**config.mk**
```make
export PLATFORM = asap7
export DESIGN_NAME = csa_accum_ctrl
export DESIGN_NICKNAME = d
export VERILOG_FILES = /design/src/rtl/csa_accum_ctrl.sv
export SDC_FILE = /design/constraint.sdc
export NUM_CORES = 1
export LEC_CHECK = 0
export ABC_AREA = 1
export ABC_CLOCK_PERIOD_IN_PS = 520
export BUFFER_PORTS_ARGS = -buffer_cell BUFx2_ASAP7_75t_R
export CAP_MARGIN = 30
export CORE_MARGIN = 1
export CORE_UTILIZATION = 45
export CORNER = WC
export DETAILED_ROUTE_END_ITERATION = 6
export PLACE_DENSITY = 0.65
export SLEW_MARGIN = 25
export SYNTH_ARGS = -nofsm -noshare
export SYNTH_HDL_FRONTEND = slang
export SYNTH_SLANG_ARGS = --single-unit
export TNS_END_PERCENT = 10
```
**constraint.sdc**
```tcl
# times in ps, capacitances in fF
create_clock -name clk -period 520 [get_ports clk]
set_input_delay 78 -clock clk [delete_from_list [all_inputs] [get_ports clk]]
set_output_delay 78 -clock clk [all_outputs]
set_load 1 [all_outputs]
```
**src/rtl/csa_accum_ctrl.sv**
```systemverilog
// Operand-stream accumulator: 3:2 carry-save accumulation followed by an
// iterative carry-resolve phase, with valid/ready handshakes on both sides.
module csa_accum_ctrl #(
    parameter int WIDTH = 4,
    parameter int CNT_W = 4
) (
    input  logic                     clk,
    input  logic                     rst_n,
    input  logic                     start,
    input  logic [CNT_W-1:0]         num_ops,
    input  logic                     in_valid,
    input  logic [WIDTH-1:0]         in_data,
    output logic                     in_ready,
    output logic                     busy,
    output logic                     out_valid,
    output logic [WIDTH+CNT_W-1:0]   out_sum,
    input  logic                     out_ready
);

    localparam int ACC_W = WIDTH + CNT_W;

    typedef enum logic [1:0] {
        IDLE    = 2'd0,
        ACCUM   = 2'd1,
        RESOLVE = 2'd2,
        DONE    = 2'd3
    } state_t;

    state_t           state, state_nxt;
    logic [ACC_W-1:0] s_vec;
    logic [ACC_W-1:0] c_vec;
    logic [CNT_W-1:0] remaining;
    logic [ACC_W-1:0] x_ext;
    logic             accept;

    function automatic logic [ACC_W-1:0] csa_sum(input logic [ACC_W-1:0] a,
                                                 input logic [ACC_W-1:0] b,
                                                 input logic [ACC_W-1:0] x);
        return a ^ b ^ x;
    endfunction

    // Majority bits shift into the next column; the top carry falls off the
    // ACC_W boundary, which is safe because the true sum always fits.
    function automatic logic [ACC_W-1:0] csa_carry(input logic [ACC_W-1:0] a,
                                                   input logic [ACC_W-1:0] b,
                                                   input logic [ACC_W-1:0] x);
        logic [ACC_W-1:0] maj;
        maj = (a & b) | (a & x) | (b & x);
        return maj << 1;
    endfunction

    assign x_ext  = {{CNT_W{1'b0}}, in_data};
    assign accept = (state == ACCUM) && in_valid;

    always_ff @(posedge clk or negedge rst_n) begin
        if (!rst_n) begin
            state <= IDLE;
        end else begin
            state <= state_nxt;
        end
    end

    always_comb begin
        state_nxt = state;
        case (state)
            IDLE: begin
                if (start) begin
                    state_nxt = (num_ops != '0) ? ACCUM : DONE;
                end
            end
            ACCUM: begin
                if (in_valid && (remaining == CNT_W'(1))) begin
                    state_nxt = RESOLVE;
                end
            end
            RESOLVE: begin
                if (c_vec == '0) begin
                    state_nxt = DONE;
                end
            end
            DONE: begin
                if (out_ready) begin
                    state_nxt = IDLE;
                end
            end
            default: state_nxt = IDLE;
        endcase
    end

    always_comb begin
        in_ready  = (state == ACCUM);
        busy      = (state != IDLE);
        out_valid = (state == DONE);
    end

    always_ff @(posedge clk or negedge rst_n) begin
        if (!rst_n) begin
            s_vec     <= '0;
            c_vec     <= '0;
            remaining <= '0;
            out_sum   <= '0;
        end else begin
            case (state)
                IDLE: begin
                    if (start) begin
                        remaining <= num_ops;
                        s_vec     <= '0;
                        c_vec     <= '0;
                        if (num_ops == '0) begin
                            out_sum <= '0;
                        end
                    end
                end
                ACCUM: begin
                    if (accept) begin
                        s_vec     <= csa_sum(s_vec, c_vec, x_ext);
                        c_vec     <= csa_carry(s_vec, c_vec, x_ext);
                        remaining <= remaining - CNT_W'(1);
                    end
                end
                RESOLVE: begin
                    // Half-adder ripple step: each pass pushes carries one column up.
                    if (c_vec == '0) begin
                        out_sum <= s_vec;
                    end else begin
                        s_vec <= s_vec ^ c_vec;
                        c_vec <= (s_vec & c_vec) << 1;
                    end
                end
                default: ;
            endcase
        end
    end

endmodule

```
==> results of run 1 <==
-- through the flow --
step,std cells,utilization [%]
after floorplan,253,-
after global placement,331,52.01
after detailed placement,331,52.01
after CTS,339,53.05
after global routing,339,53.05
final,339,53.05
-- synthesized netlist by cell type, drive strengths merged --
cell type  number  area share [%]
AND2           11             3.2
AND3            4             1.2
AO21            4             1.2
AO32            1            0.38
AOI21           8             3.1
AOI22           1            0.48
BUF             9             3.3
DFFASRHQN      29              36
INV            35             5.2
NAND2          26             7.9
NAND3          12             6.8
NOR2           21             6.6
OA21            2            0.67
OAI21          41              16
OR2             3            0.86
OR3             8             2.3
TIEHI           1            0.14
XNOR2           1            0.53
XOR2            8             4.2
-- flip-flops by register name, summed over array words and instances (netlist names) --
register	count
state	2
out_sum	8
c_vec	7
remaining	4
s_vec	8
-- final timing paths --
kind	start	endpoint	slack, ps	cells after the start
worst min register to register	out_sum[0]$_DFFE_PN0P_	out_sum[0]$_DFFE_PN0P_	81	1
min in group clk	in_data[0]	s_vec[0]$_DFFE_PN0P_	38	3
worst min-delay path	rst_n	c_vec[4]$_DFFE_PN0P_	34	1
max in group asynchronous	rst_n	out_sum[6]$_DFFE_PN0P_	436	1
worst max-delay path	state[0]$_DFFE_PN0P_	remaining[1]$_DFFE_PN0P_	58	7
worst max register to register	state[0]$_DFFE_PN0P_	remaining[1]$_DFFE_PN0P_	58	7
-- where the power goes --
| group | switching (W) | internal, W | total [W] |
|---|---|---|---|
| Combinational | 0.000127 | 0.0000724 | 0.000200 |
| Sequential | 0.0000176 | 0.0000600 | 0.0000777 |
| Clock | 0.0000180 | 0.0000148 | 0.0000328 |
| Total | 0.000162 | 0.000147 | 0.000310 |
-- cell type report --
class	instances	area (um^2)	share of cell area, %
multi-input cells	151	16.71	47.69
inverters	35	1.589	4.536
clock inverters	1	0.07290	0.2081
repair buffers	27	2.041	5.826
well taps	60	1.750	4.994
tie cells	29	1.268	3.620
clock buffers	7	0.6124	1.748
flip-flops and latches	29	10.99	31.38
-- kinds of logic after synthesis --
kind of cell | count (synthesis) | synth area share, %
and+or+nand+nor | 85 | 28.78
AOI/OAI and AO/OA | 57 | 21.53
buffers and inverters | 44 | 8.554
DFF | 29 | 36.23
xor gates and xnor gates | 9 | 4.757
other | 1 | 0.1442
-- worst max-delay path: cells and delay by family (launching register included) --
kind	cells	cell delay, ps
flops	1	142
buf+inv	1	75
simple gates	5	198
compound gates	1	17
-- routing by layer --
layer	track usage [%]	wire length [um]
M7	0	0
M4	2.204	42
M2	16.43	217
M5	1.960	17
M6	0	0
M3	11.98	237
-- cells in the final DEF, fill, tap and decap left out, drive strengths merged, types with 11 or more instances in the layout --
| master | n |
|---|---|
| NOR2 | 21 |
| TIEHI | 29 |
| BUF | 34 |
| NAND2 | 26 |
| AND2 | 11 |
| NAND3 | 12 |
| OAI21 | 41 |
| DFFASRHQN | 29 |
| INV | 36 |
==> run summary, run 1 <==
status = finished, final reports clean
Worst EP arrival = 508 ps
initial detailed-routing violation count = 13
critical path fanouts, max = 7
crit-path cells = INVx1 -> NAND2x2 -> NOR2x1 -> NOR2x1 -> NAND2x1 -> AND2x2 -> AOI21x1
DRC Markers = 0
Design Power = 0.0003100 W
critical path class = reg2reg
Final nets = 291
startpoint types = register
H-tree levels = 2
CP peak stage delay = 142 ps
Max Cap Viol = 0
count of pins over their slew limit = 0
synth unique cells = 27
Final Skew = 6.859 ps
Hold Path Class = in2async
CTS tree = done
endpoints failing setup = 0
setup slack after layout = 58.20 ps
Clock Sinks = 29
largest net degree at the start of global routing = 30
Port Buffer Count = 23
vias in the first global route = 1879
hpwl dp = 380.9 um
flops & latches, synth = 29
die extent in y = 10.21 um
synthesized area per cell = 0.1348 um^2
Final period util = 88.81%
number of iterations in the first detailed-routing pass = 2
WL final = 514 um
GR Overflow Total = 0
final hold vios = 0
setup_tns = 0 ps
Post-Synthesis Cells = 225
setup bufs post-CTS = 0
Vias/cell = 6.012
Final ANT Viol Nets = 0
Core Area = 66.05 um^2
Clock Tree Buf Depth = 2
n_diodes = 0
clock-pin slew on the worst setup and hold paths = 46 ps
mapped cell area = 30.34 um^2
post-placement cell area = 34.35 um^2
fin area = 35.04 um^2
final hold slack = 33.92 ps
hold buffers post-CTS = 0
Clk Latency, worst-skew pair = 74 ps
io pins = 24
worst path required time = 566 ps
DR WL/cell = 1.516 um
Fmax = 2165 MHz
Rows = 30
worst vdd ir = 0.003420 V
Slew headroom = 35.91%
Routability Congestion = 0.5452
Worst Tran Pin Value = 205.1 ps
CP most frequent cell = NOR2x1
Leak Pwr = 337.1 nW
yosys warns = 1
final-layout fill cell count = 388
Initial Util = 45.94%
Final min period = 461.8 ps
P&R area growth vs syn = 15.47%
sequential cell area fraction in the yosys report = 36.23%
CP max-delay cell = DFFASRHQNx1
PwrDens = 8849 nW/um^2
GRT Overall Usage = 6.623%
root buffer cell = BUFx2
TritonCTS Buffers = 5
cts repair resizes = 0
Total Die Area = 104.3 um^2
DIE WIDTH = 10.21 um
unrepaired setup endpoints after global routing = false
fraction of layout cells with a size suffix above 1 = 24.37%
CP Capture Type = register
vias post-DR = 2038
pre-CTS setup slack = 67.73 ps
first-pass GRT wire length = 860 um
Note: power is estimated with default switching activity, not from simulation.
==> run 2, diff against run 1 <==
Settings changed: ABC_AREA 1 to not set, PLACE_DENSITY 0.65 to 0.66.
==> run summary, run 2 <==
Total Die Area = 97.22 um^2 (-6.8%)
Clk Latency, worst-skew pair = 76 ps (+2 ps)
CP Capture Type = output pin
Final ANT Viol Nets = 0 (unchanged)
fraction of registers with async set/reset = 100.0% (unchanged)
clock-pin slew on the worst setup and hold paths = 46 ps (about the same)
Worst Tran Pin Value = 207.3 ps (+2.228 ps)
Leak Pwr = 285.4 nW (-15%)
Vias/cell = 6.700 (+11%)
Initial Util = 46.97% (+1.0 points)
unrepaired setup endpoints after global routing = false
main flop type after synthesis = DFFASRHQNx1
critical path class = reg2out
synth unique cells = 42 (+56%)
worst path required time = 442 ps (-124 ps)
most frequent cells in the layout = INVx1 (34), BUFx2 (30), DFFASRHQNx1 (29), TIEHIx1 (29)
die extent in y = 9.860 um (-3.4%)
WL final = 536 um (+4.3%)
Clock Tree Buf Depth = 2 (unchanged)
Post-Synthesis Cells = 199 (-12%)
Max Cap Viol = 0 (unchanged)
Hold Path Class = in2async
largest registers = out_sum: 8 flops, s_vec: 8 flops, c_vec: 7 flops
Final min period = 486.1 ps (+24.34 ps)
worst reg2reg path depth = 4 (-3)
final hold vios = 0 (unchanged)
Routability Congestion = 0.5356 (-1.8%)
final-layout fill cell count = 347 (-11%)
io pins = 24 (unchanged)
fraction of layout cells with a size suffix above 1 = 27.94% (+3.6 points)
Finished Layout Cells = 303 (-11%)
Port Buffer Count = 23 (unchanged)
Final period util = 93.49% (+4.7 points)
DR WL/cell = 1.769 um (+17%)
status = finished, final reports clean
hold buffers post-CTS = 0 (unchanged)
vias in the first global route = 1838 (-2.2%)
sequential cell area fraction in the yosys report = 39.54% (+3.3 points)
final hold slack = 30.93 ps (-2.991 ps)
initial detailed-routing violation count = 100 (+87)
cts repair resizes = 0 (unchanged)
GRT Overall Usage = 7.096% (+0.47 points)
Worst EP arrival = 408 ps (-100 ps)
TritonCTS Buffers = 5 (unchanged)
synthesized area per cell = 0.1397 um^2 (+3.6%)
startpoint types = register
worst vdd ir = 0.002214 V (-35%)
yosys warns = 1 (unchanged)
hpwl dp = 398.5 um (+4.6%)
CTS tree = done
Final Skew = 7.098 ps (+0.2393 ps)
top-area cell type share of the netlist area = 39.54% (+3.3 points)
placed cells = 295 (-11%)
WL M3 = 262 um (+11%)
number of iterations in the first detailed-routing pass = 3 (+1)
root buffer cell = BUFx2
GR Overflow Total = 0 (unchanged)
count leader, synth = INVx1
top cell type by total area after synthesis = DFFASRHQNx1
Final nets = 259 (-11%)
Slew headroom = 35.22% (-0.70 points)
PwrDens = 11040 nW/um^2 (+25%)
M4 routed WL = 41 um (-2.4%)
DIE WIDTH = 9.860 um (-3.4%)
commonest non-fill, non-tap cell in the layout = INVx1
n_diodes = 0 (unchanged)
top post-synthesis cells by count = INVx1 (34), DFFASRHQNx1 (29), AO21x1 (13), OR3x1 (13)
largest net degree at the start of global routing = 30 (unchanged)
endpoints failing setup = 0 (unchanged)
DRC Markers = 0 (unchanged)
first-pass GRT wire length = 884 um (+2.8%)
mapped cell area = 27.80 um^2 (-8.4%)
setup_tns = 0 ps (unchanged)
Rows = 28 (-6.7%)
Clock Sinks = 29 (unchanged)
Core Area = 59.19 um^2 (-10%)
flops & latches, synth = 29 (unchanged)
Fmax = 2057 MHz (-5.0%)
setup bufs post-CTS = 0 (unchanged)
vias post-DR = 2030 (-0.39%)
critical path fanouts, max = 21 (+14)
top layer used by detailed routing = M5
count of pins over their slew limit = 0 (unchanged)
P&R area growth vs syn = 14.58%
H-tree levels = 2 (unchanged)
Synth area leaders = DFFASRHQNx1 (40%), INVx1 (5.3%), OAI22x1 (4.2%), AO21x1 (4.1%), OR3x1 (4.1%)
post-route M2 wirelength = 219 um (+0.92%)
## run 2: changes by cell type after synthesis, sizes merged, moves of 4 or more
| cell | before | now |
|---|---|---|
| AND2 | 11 | 7 |
| AND3 | 4 | 8 |
| AO21 | 4 | 13 |
| AO221 | 0 | 4 |
| BUF | 9 | 13 |
| NAND2 | 26 | 9 |
| NAND3 | 12 | 1 |
| NOR2 | 21 | 3 |
| OA211 | 0 | 7 |
| OAI21 | 41 | 6 |
| OAI22 | 0 | 8 |
| OR3 | 8 | 13 |
| OR4 | 0 | 5 |
| XOR2 | 8 | 1 |
## run 2: metrics by stage
stage | power (W) | cell area [um^2] | setup slack, ps | util [%]
floorplan | 0.0003001 | 29.03 | 148.4 | -
global placement | 0.0003115 | 31.00 | 71.55 | 52.36
detailed placement | 0.0003126 | 31.00 | 67.37 | 52.36
CTS | 0.0003524 | 31.86 | 35.75 | 53.82
global route | 0.0003671 | 31.86 | 16.58 | 53.82
finish | 0.0003517 | 31.86 | 33.86 | 53.82
## run 2: area by class of cell
type	count	area, um^2	area share [%]
multi-input combinational	120	13.66	42.88
sequential	29	10.99	34.51
timing repair buffer	25	1.823	5.721
tap	56	1.633	5.126
inverter	36	1.618	5.080
tie	29	1.268	3.982
clock buffer	7	0.7727	2.426
clock inverter	1	0.08748	0.2746
## run 2: report_power, final
group          switching [W]   total, W  internal [W]
Combinational       0.000102   0.000195     0.0000933
Sequential         0.0000320   0.000116     0.0000842
Clock              0.0000190  0.0000400     0.0000210
Total               0.000153   0.000352      0.000199
## run 2: worst max-delay path, cell delays in order, from the launching register on
cell and delay (ps):
DFFASRHQNx1 134, INVx3 62, NAND2x1 64, INVx2 32, BUFx2 38
## run 2: per-layer routing
layer  GRT usage, %  vias up
M7                0        -
M6                0        0
M5            1.778        0
M4            2.497       16
M3            13.64       98
M2            16.72     1152
M1                -      764
## run 2: kinds of logic (layout without fill, tap and decap cells)
kind of cell,count (synthesis),after routing,share of synthesized area [%]
DFF,29,29,39.54
AOI/OAI and AO/OA,62,62,28.37
buffers and inverters,49,69,11.17
other,1,29,0.1573
and+or+nand+nor,53,53,18.20
xor gates and xnor gates,2,2,1.154
adders and majority gates,3,3,1.416
## run 2: worst paths after layout
kind | endpoint | slack, ps | start
worst max register to register | out_sum[4]$_DFFE_PN0P_ | 60 | state[0]$_DFFE_PN0P_
min in group clk | state[0]$_DFFE_PN0P_ | 44 | out_ready
worst min register to register | out_sum[0]$_DFFE_PN0P_ | 84 | out_sum[0]$_DFFE_PN0P_
worst max-delay path | in_ready | 34 | state[0]$_DFFE_PN0P_
worst min-delay path | state[1]$_DFFE_PN0P_ | 31 | rst_n
max in group asynchronous | out_sum[1]$_DFFE_PN0P_ | 437 | rst_n
==> run 3, diff against run 2 <==
Settings changed: PLACE_DENSITY 0.66 to 0.67, REMOVE_ABC_BUFFERS set to 1, SKIP_LAST_GASP set to 1.
==> run summary, run 3 (synthesis results as in run 2) <==
final-layout fill cell count = 324 (-6.6%)
DIE WIDTH = 9.860 um (unchanged)
largest registers = out_sum: 8 flops, s_vec: 8 flops, c_vec: 7 flops
H-tree levels = 2 (unchanged)
Crit. Startpoint = state[0]$_DFFE_PN0P_
Worst Tran Pin Value = 194.2 ps (-13.08 ps)
post-route M2 wirelength = 203 um (-7.3%)
vias in the first global route = 1813 (-1.4%)
GR Overflow Total = 0 (unchanged)
pre-CTS setup slack = 90.45 ps (+23.08 ps)
CP Capture Type = output pin
worst vdd ir = 0.002461 V (+11%)
Final nets = 261 (+0.77%)
P&R area growth vs syn = 14.74%
Clk Latency, worst-skew pair = 74 ps (-2 ps)
first-pass GRT wire length = 832 um (-5.9%)
DRC Markers = 0 (unchanged)
FF/Latch Area = 10.99 um^2 (unchanged)
startpoint types = register
Vias/cell = 6.603 (-1.4%)
critical path class = reg2out
CTS tree = done
Hold Path Class = in2async
largest net degree at the start of global routing = 30 (unchanged)
endpoints failing setup = 0 (unchanged)
WL M3 = 251 um (-4.2%)
DR WL/cell = 1.708 um (-3.4%)
Worst EP arrival = 396 ps (-12 ps)
most frequent cells in the layout = INVx1 (34), BUFx2 (32), DFFASRHQNx1 (29), TIEHIx1 (29)
Max Cap Viol = 0 (unchanged)
die extent in y = 9.860 um (unchanged)
Final period util = 91.25% (-2.2 points)
initial detailed-routing violation count = 64 (-36%)
Clock Tree Buf Depth = 2 (unchanged)
fraction of layout cells with a size suffix above 1 = 28.51% (+0.58 points)
Util after Layout = 53.89% (+0.074 points)
unrepaired setup endpoints after global routing = false
vias post-DR = 2014 (-0.79%)
setup bufs post-CTS = 0 (unchanged)
setup_tns = 0 ps (unchanged)
TritonCTS Buffers = 5 (unchanged)
commonest non-fill, non-tap cell in the layout = INVx1
Port Buffer Count = 23 (unchanged)
worst path required time = 442 ps (about the same)
n_diodes = 0 (unchanged)
Finished Layout Cells = 305 (+0.66%)
cts repair resizes = 0 (unchanged)
Clock Sinks = 29 (unchanged)
Final Skew = 6.466 ps (-0.6327 ps)
setup slack after layout = 45.53 ps (+11.67 ps)
Total Die Area = 97.22 um^2 (unchanged)
root buffer cell = BUFx2
critical path fanouts, max = 15 (-29%)
r2r startpoint = state[0]$_DFFE_PN0P_
Final min period = 474.5 ps (-11.67 ps)
hpwl dp = 393.6 um (-1.2%)
Rows = 28 (unchanged)
hold buffers post-CTS = 0 (unchanged)
clock-pin slew on the worst setup and hold paths = 44 ps (-3 ps)
io pins = 24 (unchanged)
placed cells = 297 (+0.68%)
final hold vios = 0 (unchanged)
Routability Congestion = 0.5308 (-0.90%)
PwrDens = 10890 nW/um^2 (-1.3%)
Core Area = 59.19 um^2 (unchanged)
Fmax = 2108 MHz (+2.5%)
number of iterations in the first detailed-routing pass = 4 (+1)
M4 routed WL = 50 um (+22%)
Multi-input gate area = 13.66 um^2 (unchanged)
Leak Pwr = 284.8 nW (-0.24%)
status = finished, final reports clean
Initial Util = 46.97% (unchanged)
Final ANT Viol Nets = 0 (unchanged)
count of pins over their slew limit = 0 (unchanged)
WL final = 521 um (-2.8%)
Slew headroom = 39.30% (+4.1 points)
GRT Overall Usage = 6.660% (-0.44 points)
run 3: where the power goes:
group	switching [W]	leakage [nW]	internal, W	total, W
clock	0.0000180	10.0	0.0000148	0.0000327
combinational	0.000102	208	0.0000958	0.000198
sequential	0.0000326	66.6	0.0000843	0.000117
run 3: layer usage:
layer | global-route usage (%) | share of wire [%]
M7 | 0 | 0
M6 | 0 | 0
M5 | 1.908 | 3.1
M4 | 2.372 | 9.6
M3 | 13.29 | 48
M2 | 14.85 | 39
run 3: per-stage QoR:
step                      total power (W)  hold WS [ps]  cell area [um^2]
final                           0.0003475         31.53             31.90
after global routing            0.0003617         32.58             31.90
after CTS                       0.0003483         32.17             31.90
after detailed placement        0.0003159         84.40             31.22
after global placement          0.0003140         84.64             31.22
after floorplan                 0.0002751         49.75             27.54
run 3: area by class of cell:
cell class,count,area share [%]
Sequential cell,29,34.46
Inverter,36,5.073
Tap cell,56,5.119
Timing Repair Buffer,27,6.399
Clock buffer,7,1.920
Tie cell,29,3.976
Clock inverter,1,0.2285
Multi-Input combinational cell,120,42.82
run 3: final timing paths:
| path | end | slack [ps] | depth (start not counted) |
|---|---|---|---|
| min in group clk | state[0]$_DFFE_PN0P_ | 45 | 3 |
| setup / recovery | in_ready | 46 | 4 |
| max in group asynchronous | c_vec[7]$_DFFE_PN0P_ | 441 | 1 |
| setup reg to reg | c_vec[6]$_DFFE_PN0P_ | 82 | 5 |
| hold / removal | remaining[3]$_DFFE_PN0P_ | 32 | 1 |
| hold reg to reg | out_sum[1]$_DFFE_PN0P_ | 83 | 1 |
run 3: critical path: stages, from the launching register on:
cell	delay (ps)
DFFASRHQNx1	139
INVx3	55
NAND2x1	59
INVx2	31
BUFx2	37
